==> src/rtl/seq_detector_multi.sv <==
`default_nettype none
// ============================================================================
// Module      : seq_detector_multi
// Description : NPAT programmable serial pattern detectors sharing one
//               qualified bit history. Optional match counter enabled
//               by defining SEQ_DET_CNT_EN (hit_cnt tied to 0 otherwise).
// Revision    : 1.0 - initial release
// ============================================================================
module seq_detector_multi #(
    parameter  int SEQ_W = 8,
    parameter  int NPAT  = 4,
    parameter  int CNT_W = 8,
    localparam int LEN_W = $clog2(SEQ_W + 1),
    localparam int IDX_W = (NPAT > 1) ? $clog2(NPAT) : 1
) (
    input  logic             clk,
    input  logic             resetn,
    input  logic             cfg_we,
    input  logic [IDX_W-1:0] cfg_idx,
    input  logic [SEQ_W-1:0] cfg_pat,
    input  logic [LEN_W-1:0] cfg_len,
    input  logic             overlap,
    input  logic             clear,
    input  logic             din_valid,
    input  logic             din,
    output logic [NPAT-1:0]  seen,
    output logic             seen_any,
    output logic [CNT_W-1:0] hit_cnt
);

    logic [SEQ_W-1:0] hist_q;
    logic [SEQ_W-1:0] hist_d;
    logic [SEQ_W-1:0] hist_n;
    logic [NPAT-1:0]  wr_sel;
    logic [NPAT-1:0]  match;
    logic [NPAT-1:0]  seen_q;
    logic             seen_any_q;

    // Candidate history including the incoming bit; matches are judged on it.
    assign hist_n = din_valid ? {hist_q[SEQ_W-2:0], din} : hist_q;

    always_comb begin
        hist_d = hist_n;
        if (clear) begin
            hist_d = '0;
        end
    end

    always_ff @(posedge clk) begin
        if (!resetn) begin
            hist_q     <= '0;
            seen_q     <= '0;
            seen_any_q <= 1'b0;
        end else begin
            hist_q     <= hist_d;
            seen_q     <= match;
            seen_any_q <= |match;
        end
    end

    generate
        for (genvar i = 0; i < NPAT; i++) begin : g_slot
            logic [SEQ_W-1:0] pat_q;
            logic [LEN_W-1:0] len_q;
            logic [LEN_W-1:0] fill_q;
            logic [LEN_W-1:0] fill_d;
            logic [SEQ_W-1:0] mask;
            logic             len_ok;
            logic             filled;
            logic             bits_eq;
            logic             fill_sat;

            // Out-of-range cfg_idx never equals a real slot, so it is ignored.
            assign wr_sel[i] = cfg_we && (int'(cfg_idx) == i);

            always_comb begin
                mask = '0;
                for (int b = 0; b < SEQ_W; b++) begin
                    mask[b] = (b < int'(len_q));
                end
            end

            assign len_ok   = (len_q != '0) && (int'(len_q) <= SEQ_W);
            assign filled   = ((LEN_W+1)'(fill_q) + (LEN_W+1)'(1)) >= (LEN_W+1)'(len_q);
            assign bits_eq  = ((hist_n ^ pat_q) & mask) == '0;
            assign fill_sat = int'(fill_q) >= SEQ_W;

            assign match[i] = din_valid && !clear && !wr_sel[i]
                              && len_ok && filled && bits_eq;

            always_comb begin
                fill_d = fill_q;
                if (clear || wr_sel[i]) begin
                    fill_d = '0;
                end else if (din_valid) begin
                    if (match[i] && !overlap) begin
                        fill_d = '0;
                    end else if (!fill_sat) begin
                        fill_d = fill_q + LEN_W'(1);
                    end
                end
            end

            always_ff @(posedge clk) begin
                if (!resetn) begin
                    pat_q  <= '0;
                    len_q  <= '0;
                    fill_q <= '0;
                end else begin
                    if (wr_sel[i]) begin
                        pat_q <= cfg_pat;
                        len_q <= cfg_len;
                    end
                    fill_q <= fill_d;
                end
            end
        end
    endgenerate

    assign seen     = seen_q;
    assign seen_any = seen_any_q;

`ifdef SEQ_DET_CNT_EN
    logic [CNT_W-1:0] cnt_q;
    logic [CNT_W-1:0] cnt_d;

    // One count per matching cycle, however many slots fire in it.
    always_comb begin
        cnt_d = cnt_q;
        if (clear) begin
            cnt_d = '0;
        end else if ((|match) && (cnt_q != {CNT_W{1'b1}})) begin
            cnt_d = cnt_q + CNT_W'(1);
        end
    end

    always_ff @(posedge clk) begin
        if (!resetn) begin
            cnt_q <= '0;
        end else begin
            cnt_q <= cnt_d;
        end
    end

    assign hit_cnt = cnt_q;
`else
    assign hit_cnt = '0;
`endif

endmodule
`default_nettype wire

==> config.mk <==
export PLATFORM = asap7
export DESIGN_NAME = seq_detector_multi
export DESIGN_NICKNAME = d
export VERILOG_FILES = /design/src/rtl/seq_detector_multi.sv
export SDC_FILE = /design/constraint.sdc
export NUM_CORES = 1
export LEC_CHECK = 0
export ABC_CLOCK_PERIOD_IN_PS = 330
export BUFFER_PORTS_ARGS = -buffer_cell BUFx4_ASAP7_75t_R
export CAP_MARGIN = 20
export CORE_ASPECT_RATIO = 0.7
export CORE_MARGIN = 1
export CORE_UTILIZATION = 30
export CORNER = BC
export DETAILED_ROUTE_END_ITERATION = 12
export SYNTH_ARGS = -nofsm -noshare
export SYNTH_HDL_FRONTEND = slang
export SYNTH_SLANG_ARGS = --single-unit
export TNS_END_PERCENT = 20
==> constraint.sdc <==
# times in ps, capacitances in fF
create_clock -name clk -period 330 [get_ports clk]
set_input_delay 16.5 -clock clk [delete_from_list [all_inputs] [get_ports clk]]
set_output_delay 16.5 -clock clk [all_outputs]
set_load 1 [all_outputs]
# ---- Word-level counts from Yosys, hierarchy flattened
# Cells that the tools add are included.
dict set report totals {
  regBits 77
  wordCells 150
  input_bits 21
  output_inout_bits 13
}
dict set report op_classes {
  reduce_logical 58
  mux 9
  magnitude_cmp 44
  bitwise 9
  addsub 8
  eq_ne 7
}
# op count
set op_table {}
lappend op_table {{3-bit by 4-bit less-than comparator with 1-bit output, first input constant} 16}
lappend op_table {{8-bit bitwise AND} 4}
lappend op_table {{8-bit logical NOT} 4}
lappend op_table {{1-bit by 4-bit less-than comparator with 1-bit output, first input constant} 8}
lappend op_table {{2-bit by 4-bit less-than comparator with 1-bit output, first input constant} 8}
lappend op_table {{4-bit 2-to-1 mux} 8}
lappend op_table {{8-bit XOR} 4}
lappend op_table {{1-bit logical AND} 29}
lappend op_table {{4-bit by 1-bit adder with 5-bit output, second input constant} 4}
lappend op_table {{5-bit by 4-bit >= comparator with 1-bit output} 4}
lappend op_table {{4-bit by 1-bit adder with 4-bit output, second input constant} 4}
lappend op_table {{4-bit >= comparator, second input constant} 4}
lappend op_table {{4-bit <= comparator, second input constant} 4}
lappend op_table {{4-bit nonzero test} 4}
lappend op_table {{2-bit OR reduction} 5}
lappend op_table {{8-bit 2-to-1 mux} 1}
lappend op_table {{2-bit by 1-bit inequality test with 1-bit output, second input constant} 4}
lappend op_table {{2-bit AND reduction} 4}
lappend op_table {{1-bit logical NOT} 6}
lappend op_table {{2-bit equality test, second input constant} 2}
lappend op_table {{1-bit logical OR} 4}
lappend op_table {{4-bit OR reduction} 1}
lappend op_table {{2-bit by 1-bit equality test with 1-bit output, second input constant} 1}
lappend op_table {{2-bit logical NOT} 1}
lappend op_table {{1-bit inverter} 1}

# ---- Depth between registers and ports, before layout
# Gate-level depths: netlist (run 1).
dict set report depth {
  depth_word 10
  mapped_depth 9
  mapped_depth_nobuf 8
}

# ---- Worst setup path before layout (run 1)
# OpenSTA, ideal clock, no wires.
dict set report synth_path {
  path_type {flip-flop to flip-flop}
  startpoint {register g_slot[0].fill_q[0]}
  endpoint {register g_slot[0].fill_q[1]}
  t_arrival_ps 223.3
  slack_ps 100.4
  n_path_buf 1
  path_stages_with_launch 9
  synth_period_minus_slack_ps 229.6
  path_cell_list {DFFHQNx1 -> BUFx2 -> OR3x1 -> MAJx2 -> OA211x2 -> OR5x1 -> AO21x1 -> OA211x2 -> AND2x2}
}
dict set report synth_between {
  elab_chain_len 7
  elab_cells_between_ends 11
  classes_between {add/sub: 2; order compare: 2; eq/ne: 1; mux: 2; reduce/logical: 4}
}
# item line
set synth_lines {}
lappend synth_lines {{start, declared} 65} ;# logic [LEN_W-1:0] fill_q;
lappend synth_lines {{start signal, assigned} 114} ;# fill_q <= fill_d;
lappend synth_lines {{4-bit by 1-bit adder with 5-bit output} 84} ;# assign filled = ((LEN_W+1)'(fill_q) + (LEN_W+1)'(1)) >= (LEN_W+1)'(len_q);
lappend synth_lines {{5-bit by 4-bit >= comparator with 1-bit output} 84}
lappend synth_lines {{1-bit logical AND (2 in a row)} 89} ;# && len_ok && filled && bits_eq;
lappend synth_lines {{1-bit logical AND} 96} ;# if (match[i] && !overlap) begin
lappend synth_lines {{2-bit by 1-bit inequality test with 1-bit output (no line)} --}
lappend synth_lines {{2-bit AND reduction (no line)} --}
# Parallel ways exist; a longest one is shown, timed or not. The select of a mux whose other input is x is not followed.
# A chain may end at the register's enable or synchronous reset.

# ---- Worst setup path after layout (run 1)
dict set report layout_path {
  startpoint {register g_slot[0].fill_q[0]}
  endpoint {register g_slot[0].fill_q[2]}
}
# The elaborated chain is that of the path after synthesis.

==> metrics.yaml, run 1 <==
status: "finished, final reports clean"
layout.nets: 528
synth_async_sr_flop_share_pct: 0
fmax_ghz: 4.07
synth_area_per_cell_um2: 0.128
p_sw_mw: 0.229
coreArea_um2: 205
grt_overflow: 0
internal_power_mw: 0.695
startpoint_type: "register"
synth_ff_type: "DFFHQNx1"
cts_sinks: 77
routed_via_density: 7.32
cp.required_ps: 380
rsz0062_at_grt: "false"
drt_iter0_drc: 152
cts_tree: "done"
synth.area.top_cells: "DFFHQNx1, OA211x2, NAND2x1"
drt.antenna.violating_nets: 0
synth_top_cell_by_area: "DFFHQNx1"
track_usage_pct: 6.27
drtPass1Iterations: 4
powerDensity_nw_per_um2: 13300
slew_violations: 0
io_pins: 34
ys_seq_elements: 77
synth_top_area_share_pct: 35.5
synth_area_um2: 63.2
synth_cell_type_count: 35
fp.dieW_um: 19.3
min_path_type: "in -> reg"
end_kind: "register"
p_leak_nw: 45.4
wl_mm: 1.37
cts_made_buffers: 9
placed_cells: 572
cts_setup_buffers: 0
final_common_cell: "DFFHQNx1"
grt_max_degree: 52
syn_to_final_growth_pct: 10.0
diodes: 0
hpwl_mm: 1.00
clock_path_buffers: 2
tightest_slew_ps: 75.9
power_mw: 0.924
setup-tns-final_ps: 0
worstSkewPairLatency_ps: 50
wl_per_cell_um: 2.28
yosysWarningCount: 1
grt_pass1_vias: 3913
grt_pass1_wl_mm: 2.11
period_needed_ps: 246
p_sw_share_pct: 24.8
seqPwrFrac_pct: 42.1
p_comb_share_pct: 16.6
fin_cells: 600
period_share_pct: 74.5
critical_path_class: "reg -> reg"
clock-root-buffer: "BUFx4"
seq_area_frac_synth_pct: 35.5
drv_cap: 0
die_h_um: 14.1
slew_headroom_pct: 76.3
die-area_um2: 274
worst-endpoint-arrival_ps: 295
post-route-util_pct: 33.9
port_buffers: 25
netlist_instances: 492
layout_common_cells: "DFFHQNx1, NAND2x1, OA211x2"
vias: 4393
h-tree-depth: 3
std_cell_rows: 44
drive_above_1_share_pct: 41.4
hold_viol_final: 0
irDropWorstVdd_mv: 4.06
pwr-share-clk_pct: 41.3
setup_viol: 0
clkSlewWorstSetupHoldPaths_ps: 22
skew_ps: 3.83
place_congestion: 0.576
drc: 0
critPathMaxFanout: 8
initial_core_util_pct: 30.8
## worst max-delay path: stages (launching register included)
cell and delay [ps]:
DFFHQNx1 62, OR3x1 41, MAJx2 24, OA211x2 25
OR5x1 26, AO21x1 22, OA211x2 29, AND2x2 17
## per-layer routing
metal  vias up  part of all wire [%]  track usage (%)  routed length, um
M1        1694                     -                -                  -
M2        2442                    49             17.5                669
M3         227                    41             10.0                557
M4          30                   8.4             1.96                115
M5           0                   1.9             1.31                 26
M6           0                     0                0                  0
M7           -                     0                0                  0
## metrics by stage
| stage | setup WS [ps] | hold WS, ps | area (um^2) |
|---|---|---|---|
| 6_report | 84.2 | 3.48 | 69.5 |
| 5_1_grt | 77.4 | 2.03 | 69.5 |
| 4_1_cts | 83.7 | 2.66 | 69.5 |
| 3_5_place_dp | 58.4 | 46.5 | 65.7 |
| 3_3_place_gp | 62.5 | 46.4 | 65.7 |
| 2_1_floorplan | 100 | 27.6 | 63.5 |
## logic make-up after synthesis
kind of cell / Yosys count / synth area share (%)
and+or+nand+nor: 168 / 24.1
other: 1 / 0.0692
buffers and inverters: 81 / 7.82
adders and majority gates: 3 / 0.623
AOI/OAI and AO/OA: 123 / 22.0
DFF: 77 / 35.5
xor gates and xnor gates: 39 / 9.94
## power groups by stage
stage / combinational (mW) / clock (mW) / sequential, mW
2_1_floorplan: 0.137 / 0 / 0.393
3_5_place_dp: 0.149 / 0 / 0.402
6_report: 0.153 / 0.381 / 0.389
4_1_cts: 0.153 / 0.383 / 0.389
3_3_place_gp: 0.149 / 0 / 0.402
5_1_grt: 0.160 / 0.392 / 0.390
## flip-flops by register name, summed over array words and instances (netlist names)
name           flops
seen               4
hist_q             8
g_slot.pat_q      32
g_slot.fill_q     16
g_slot.len_q      16
seen_any           1
## timing repair
action / CTS / global route
endpoints found under the setup margin: 0 / 0
gates resized for setup: 0 / 0
hold endpoints to repair: 41 / 0
hold buffers: 12 / 0
## final cells by class
| cell class | instances | area (um^2) |
|---|---|---|
| clock inverter | 2 | 0.219 |
| sequential | 77 | 22.5 |
| fill | 941 | 136 |
| inverter | 37 | 1.63 |
| multi-input combinational | 333 | 35.8 |
| tap | 88 | 2.57 |
| clock buffer | 14 | 2.78 |
| tie | 8 | 0.350 |
| timing repair buffer | 41 | 3.78 |
## cell usage after synthesis, types with 3 or more instances
master    number
DFFHQNx1      77
NAND2x1       57
OA211x2       57
BUFx2         41
INVx1         36
AND2x2        24
XNOR2x2       24
NOR2x1        22
AO21x1        19
OR3x1         18
AND3x1        17
OA21x2        17
XOR2x2        13
AND4x1        11
OR2x2         10
OAI21x1        9
AO21x2         4
AO221x1        4
AO22x1         3
AOI21x1        3
MAJx2          3
OR4x1          3
OR5x1          3
## path summary, 6_finish.rpt
check / from / endpoint / slack [ps] / cells after the start
worst max-delay path: g_slot[0].fill_q[0] / g_slot[0].fill_q[2] / 84 / 7
worst max register to register: g_slot[0].fill_q[0] / g_slot[0].fill_q[2] / 84 / 7
worst min-delay path: cfg_pat[3] / g_slot[0].pat_q[3] / 3 / 3
worst min register to register: g_slot[1].fill_q[3] / g_slot[1].fill_q[3] / 53 / 2
Power figures use the tool's default switching activity.
==> run 2: changes to the inputs <==
--- a/config.mk
+++ b/config.mk
@@ -5,7 +5,7 @@
 export SDC_FILE = /design/constraint.sdc
 export NUM_CORES = 1
 export LEC_CHECK = 0
-export ABC_CLOCK_PERIOD_IN_PS = 330
+export ABC_CLOCK_PERIOD_IN_PS = 234
 export BUFFER_PORTS_ARGS = -buffer_cell BUFx4_ASAP7_75t_R
 export CAP_MARGIN = 20
 export CORE_ASPECT_RATIO = 0.7
==> constraint.sdc (replaced) <==
# times in ps, capacitances in fF
create_clock -name clk -period 234 [get_ports clk]
set_input_delay 11.7 -clock clk [delete_from_list [all_inputs] [get_ports clk]]
set_output_delay 11.7 -clock clk [all_outputs]
set_load 1 [all_outputs]
==> metrics.yaml, run 2 (same netlist as run 1, synthesis figures left out) <==
max_stage_delay_ps: 43
clock_path_buffers: 2
track_usage_pct: 6.31
hold_viol_final: 0
setup_viol: 0
min_path_type: "in -> reg"
hold_end: "g_slot[3].pat_q[0]"
layout_common_cells: "DFFHQNx1, NAND2x1, OA211x2"
clkSlewWorstSetupHoldPaths_ps: 20
seqPwrFrac_pct: 46.5
slew_violations: 0
setup-tns-final_ps: 0
cts_made_buffers: 9
worst-endpoint-arrival_ps: 275
drt_iter0_drc: 207
drt.antenna.violating_nets: 0
routed_via_density: 7.01
drive_above_1_share_pct: 46.0
cp.required_ps: 281
path_buf_inv: 0
m3_wirelength_um: 555
drv_cap: 0
die-area_um2: 274
port_buffers: 25
fp.dieW_um: 19.3
slew_headroom_pct: 76.6
clock-root-buffer: "BUFx4"
largest_register: "g_slot.pat_q"
syn_to_final_growth_pct: 14.0
holdPathStages: 3
cp_slowest_cell: "DFFHQNx1"
power_mw: 1.16
fmax_ghz: 4.38
internal_power_mw: 0.834
reg2reg_depth: 8
period_share_pct: 97.6
place_area_um2: 68.4
diodes: 0
wl_per_cell_um: 2.12
std_cell_rows: 44
regToRegStartpoint: "hist_q[0]"
period_needed_ps: 228
initial_core_util_pct: 30.8
crit_top_cell: "AO21x2"
final_common_cell: "DFFHQNx1"
fin_cells: 642
grt_overflow: 0
setup_ws_ps: 5.59
irDropWorstVdd_mv: 4.47
tightest_slew_ps: 75.0
p_sw_share_pct: 28.2
critical_path_class: "reg -> reg"
path_cells: "NOR2x1, AO21x2, XNOR2x1, OR5x1, OR4x1, AO21x2, OA211x2, AND2x2"
wirelength_m2_um: 664
crit_family: "simple AND/OR/NAND/NOR gates"
drc: 0
end_kind: "register"
wl_m4_um: 108
design_area_um2: 72.1
cts_sinks: 77
pre_cts_slack_ps: 1.57
skew_ps: 3.59
startpoint_type: "register"
status: "finished, final reports clean"
largest_register_ff_count: 32
layout.nets: 570
place_congestion: 0.555
wl_mm: 1.36
critPathMaxFanout: 5
placed_cells: 602
powerDensity_nw_per_um2: 16100
vias: 4502
io_pins: 34
die_h_um: 14.1
r2r-end: "g_slot[1].fill_q[2]"
rsz0062_at_grt: "false"
p_sw_mw: 0.327
p_comb_share_pct: 20.9
hpwl_mm: 1.02
r2r_slack_ps: 6
grt_pass1_wl_mm: 2.13
hold_path.startpoint: "cfg_pat[0]"
grt_pass1_vias: 4087
coreArea_um2: 205
p_leak_nw: 48.4
reg.largest.list: "g_slot.pat_q x32, g_slot.fill_q x16, g_slot.len_q x16"
worstSkewPairLatency_ps: 49
drtPass1Iterations: 4
h-tree-depth: 3
grt_max_degree: 52
cts_tree: "done"
pwr-share-clk_pct: 32.6
## run 2: cell count changes in the layout (fill, tap and decap cells not counted), moves of 2 or more
cell	previous run	this run
BUFx2	12	23
BUFx3	4	34
INVx3	0	2
BUFx24	4	1
## run 2: through the flow
step / util, % / hold WS [ps]
finish: 35.1 / 1.92
global route: 35.1 / 0.0681
CTS: 35.0 / 0.0768
global placement: 33.3 / 41.9
floorplan: - / 22.8
detailed placement: 33.3 / 42.1
## run 2: worst max-delay path by stage
stage,from,end,cells past startpoint
floorplan,g_slot[0].fill_q[0],g_slot[0].fill_q[1],8
global placement,hist_q[0],g_slot[1].fill_q[2],8
detailed placement,din_valid,g_slot[3].fill_q[1],9
CTS,hist_q[0],g_slot[1].fill_q[2],8
global route,hist_q[0],g_slot[1].fill_q[2],8
finish,hist_q[0],g_slot[1].fill_q[2],8
## run 2: per-layer routing
layer	track usage (%)	part of all wire, %
M7	0	0
M5	1.14	2.3
M2	17.3	49
M3	10.5	41
M6	0	0
M4	1.91	7.9
## run 2: layout make-up
cell class                 instances  area (um^2)
tie                                8        0.350
clock buffer                      11         1.47
sequential                        77         22.5
timing repair buffer              83         7.35
fill                             959          133
inverter                          37         1.63
tap                               88         2.57
clock inverter                     5        0.481
multi-input combinational        333         35.8
## run 2: repair_timing
item	4_1_cts	5_1_grt
resized for setup	0	1
hold buffers	21	2
endpoints found under the setup margin	0	3
setup buffers	0	1
hold endpoints to repair	42	4
## run 2: worst register-to-register path, delay by kind of cell (launching register included)
family / cells / stage delay (ps)
and+or+nand+nor: 4 / 87
AOI/OAI and AO/OA: 3 / 76
DFF: 1 / 43
xor gates and xnor gates: 1 / 21
## run 2: power groups by stage
stage	registers [mW]	clock network, mW	logic [mW]
finish	0.540	0.378	0.243
global route	0.541	0.397	0.253
CTS	0.540	0.379	0.241
detailed placement	0.559	0	0.232
global placement	0.559	0	0.231
floorplan	0.554	0	0.193
==> run 3: changes to the inputs <==
--- a/config.mk
+++ b/config.mk
@@ -13,6 +13,7 @@
 export CORE_UTILIZATION = 30
 export CORNER = BC
 export DETAILED_ROUTE_END_ITERATION = 12
+export SLEW_MARGIN = 20
 export SYNTH_ARGS = -nofsm -noshare
 export SYNTH_HDL_FRONTEND = slang
 export SYNTH_SLANG_ARGS = --single-unit
==> constraint.sdc (replaced) <==
# times in ps, capacitances in fF
create_clock -name clk -period 234 [get_ports clk]
set_input_delay 0 -clock clk [delete_from_list [all_inputs] [get_ports clk]]
set_output_delay 0 -clock clk [all_outputs]
set_load 1 [all_outputs]
==> metrics.yaml, run 3 (same netlist as run 1, synthesis figures left out) <==
std_cell_rows: 44
die-area_um2: 274
p_leak_nw: 48.0
period_share_pct: 97.6
worstSkewPairLatency_ps: 49
wl_mm: 1.37
placed_cells: 597
status: "finished, final reports clean"
clkSlewWorstSetupHoldPaths_ps: 19
clock-root-buffer: "BUFx4"
drc: 0
hold_viol_final: 0
h-tree-depth: 3
initial_core_util_pct: 30.8
irDropWorstVdd_mv: 3.76
grt_max_degree: 52
cts_made_buffers: 9
critical_path_class: "reg -> reg"
rsz0062_at_grt: "false"
drt_iter0_drc: 168
regToRegStartpoint: "hist_q[0]"
whs_ps: 1.37
diodes: 0
drtPass1Iterations: 4
syn_to_final_growth_pct: 13.8
grt_pass1_wl_mm: 2.13
fmax_ghz: 4.38
period_needed_ps: 228
pwr-share-clk_pct: 31.8
n_fill_cell: 970
wl_per_cell_um: 2.13
p_comb_share_pct: 21.2
port_buffers: 25
cp.required_ps: 282
routed_via_density: 7.13
slew_headroom_pct: 78.2
drive_above_1_share_pct: 45.8
largest_register: "g_slot.pat_q"
internal_power_mw: 0.833
critPathMaxFanout: 5
powerDensity_nw_per_um2: 15900
grt_pass1_vias: 4119
end_kind: "register"
setup-tns-final_ps: 0
fin_cells: 642
drv_cap: 0
power_mw: 1.15
cts_resized: 0
tightest_slew_ps: 69.6
place_congestion: 0.579
design_area_um2: 71.9
p_sw_mw: 0.314
reg2reg_depth: 8
place_area_um2: 67.9
holdPathStages: 4
cts_setup_buffers: 0
setup_viol: 0
clock_path_buffers: 2
r2r_slack_ps: 6
grt_overflow: 0
min_path_type: "in -> reg"
slew_violations: 0
layout.nets: 570
hpwl_mm: 1.02
worst-endpoint-arrival_ps: 276
vias: 4578
skew_ps: 3.54
cts_tree: "done"
io_pins: 34
layout_common_cells: "DFFHQNx1, NAND2x1, OA211x2"
hold_path.startpoint: "cfg_idx[0]"
startpoint_type: "register"
hold_end: "g_slot[0].len_q[2]"
cts_sinks: 77
die_h_um: 14.1
r2r-end: "g_slot[0].fill_q[2]"
largest_register_ff_count: 32
drt.antenna.violating_nets: 0
final_common_cell: "DFFHQNx1"
p_sw_share_pct: 27.4
seqPwrFrac_pct: 47.0
track_usage_pct: 6.31
coreArea_um2: 205
reg.largest.list: "g_slot.pat_q x32, g_slot.fill_q x16, g_slot.len_q x16"
fp.dieW_um: 19.3
-- run 3: routing by layer --
metal | GRT usage (%) | share of wire, % | routed length [um]
M4 | 2.64 | 11 | 150
M7 | 0 | 0 | 0
M5 | 1.16 | 1.8 | 25
M6 | 0 | 0 | 0
M2 | 17.1 | 46 | 635
M3 | 10.1 | 41 | 557
-- run 3: area by class of cell --
| type | count | area, um^2 | share of cell area, % |
|---|---|---|---|
| clock inverter | 4 | 0.335 | 0.466 |
| timing repair buffer | 83 | 7.26 | 10.1 |
| multi-input combinational | 333 | 35.8 | 49.7 |
| tap | 88 | 2.57 | 3.57 |
| sequential | 77 | 22.5 | 31.2 |
| inverter | 37 | 1.63 | 2.27 |
| tie | 8 | 0.350 | 0.487 |
| clock buffer | 12 | 1.55 | 2.15 |
-- run 3: stage by stage --
stage | util (%) | worst slack, ps
floorplan | - | 4.44
global placement | 33.1 | 6.16
detailed placement | 33.1 | 3.56
CTS | 35.0 | 4.93
global route | 35.0 | 0.115
finish | 35.0 | 5.56
-- run 3: what timing repair did --
item / 4_1_cts / 5_1_grt
endpoints found under the hold margin: 65 / 2
hold buffers: 28 / 1
setup endpoints to repair: 0 / 5
-- run 3: how the worst max path moves through the flow --
stage	from	endpoint	slack, ps
floorplan	g_slot[0].fill_q[0]	g_slot[0].fill_q[1]	4
global placement	g_slot[1].len_q[2]	g_slot[1].fill_q[3]	6
detailed placement	hist_q[0]	g_slot[0].fill_q[2]	4
CTS	g_slot[1].len_q[2]	g_slot[1].fill_q[2]	5
global route	hist_q[0]	g_slot[0].fill_q[2]	0.1
finish	hist_q[0]	g_slot[0].fill_q[2]	6
-- run 3: critical path, stage by stage, from the launching register on --
cell      delay, ps
DFFHQNx1         43
NOR2x1           11
AO21x2           27
XNOR2x1          18
OR5x1            31
OR5x1            31
AO21x1           21
OA211x2          27
AND2x2           17
-- run 3: power groups by stage --
stage	registers, mW	clock network (mW)	logic, mW
5_1_grt	0.540	0.385	0.254
3_5_place_dp	0.558	0	0.232
6_report	0.539	0.365	0.243
4_1_cts	0.539	0.369	0.243
3_3_place_gp	0.558	0	0.230
2_1_floorplan	0.554	0	0.193
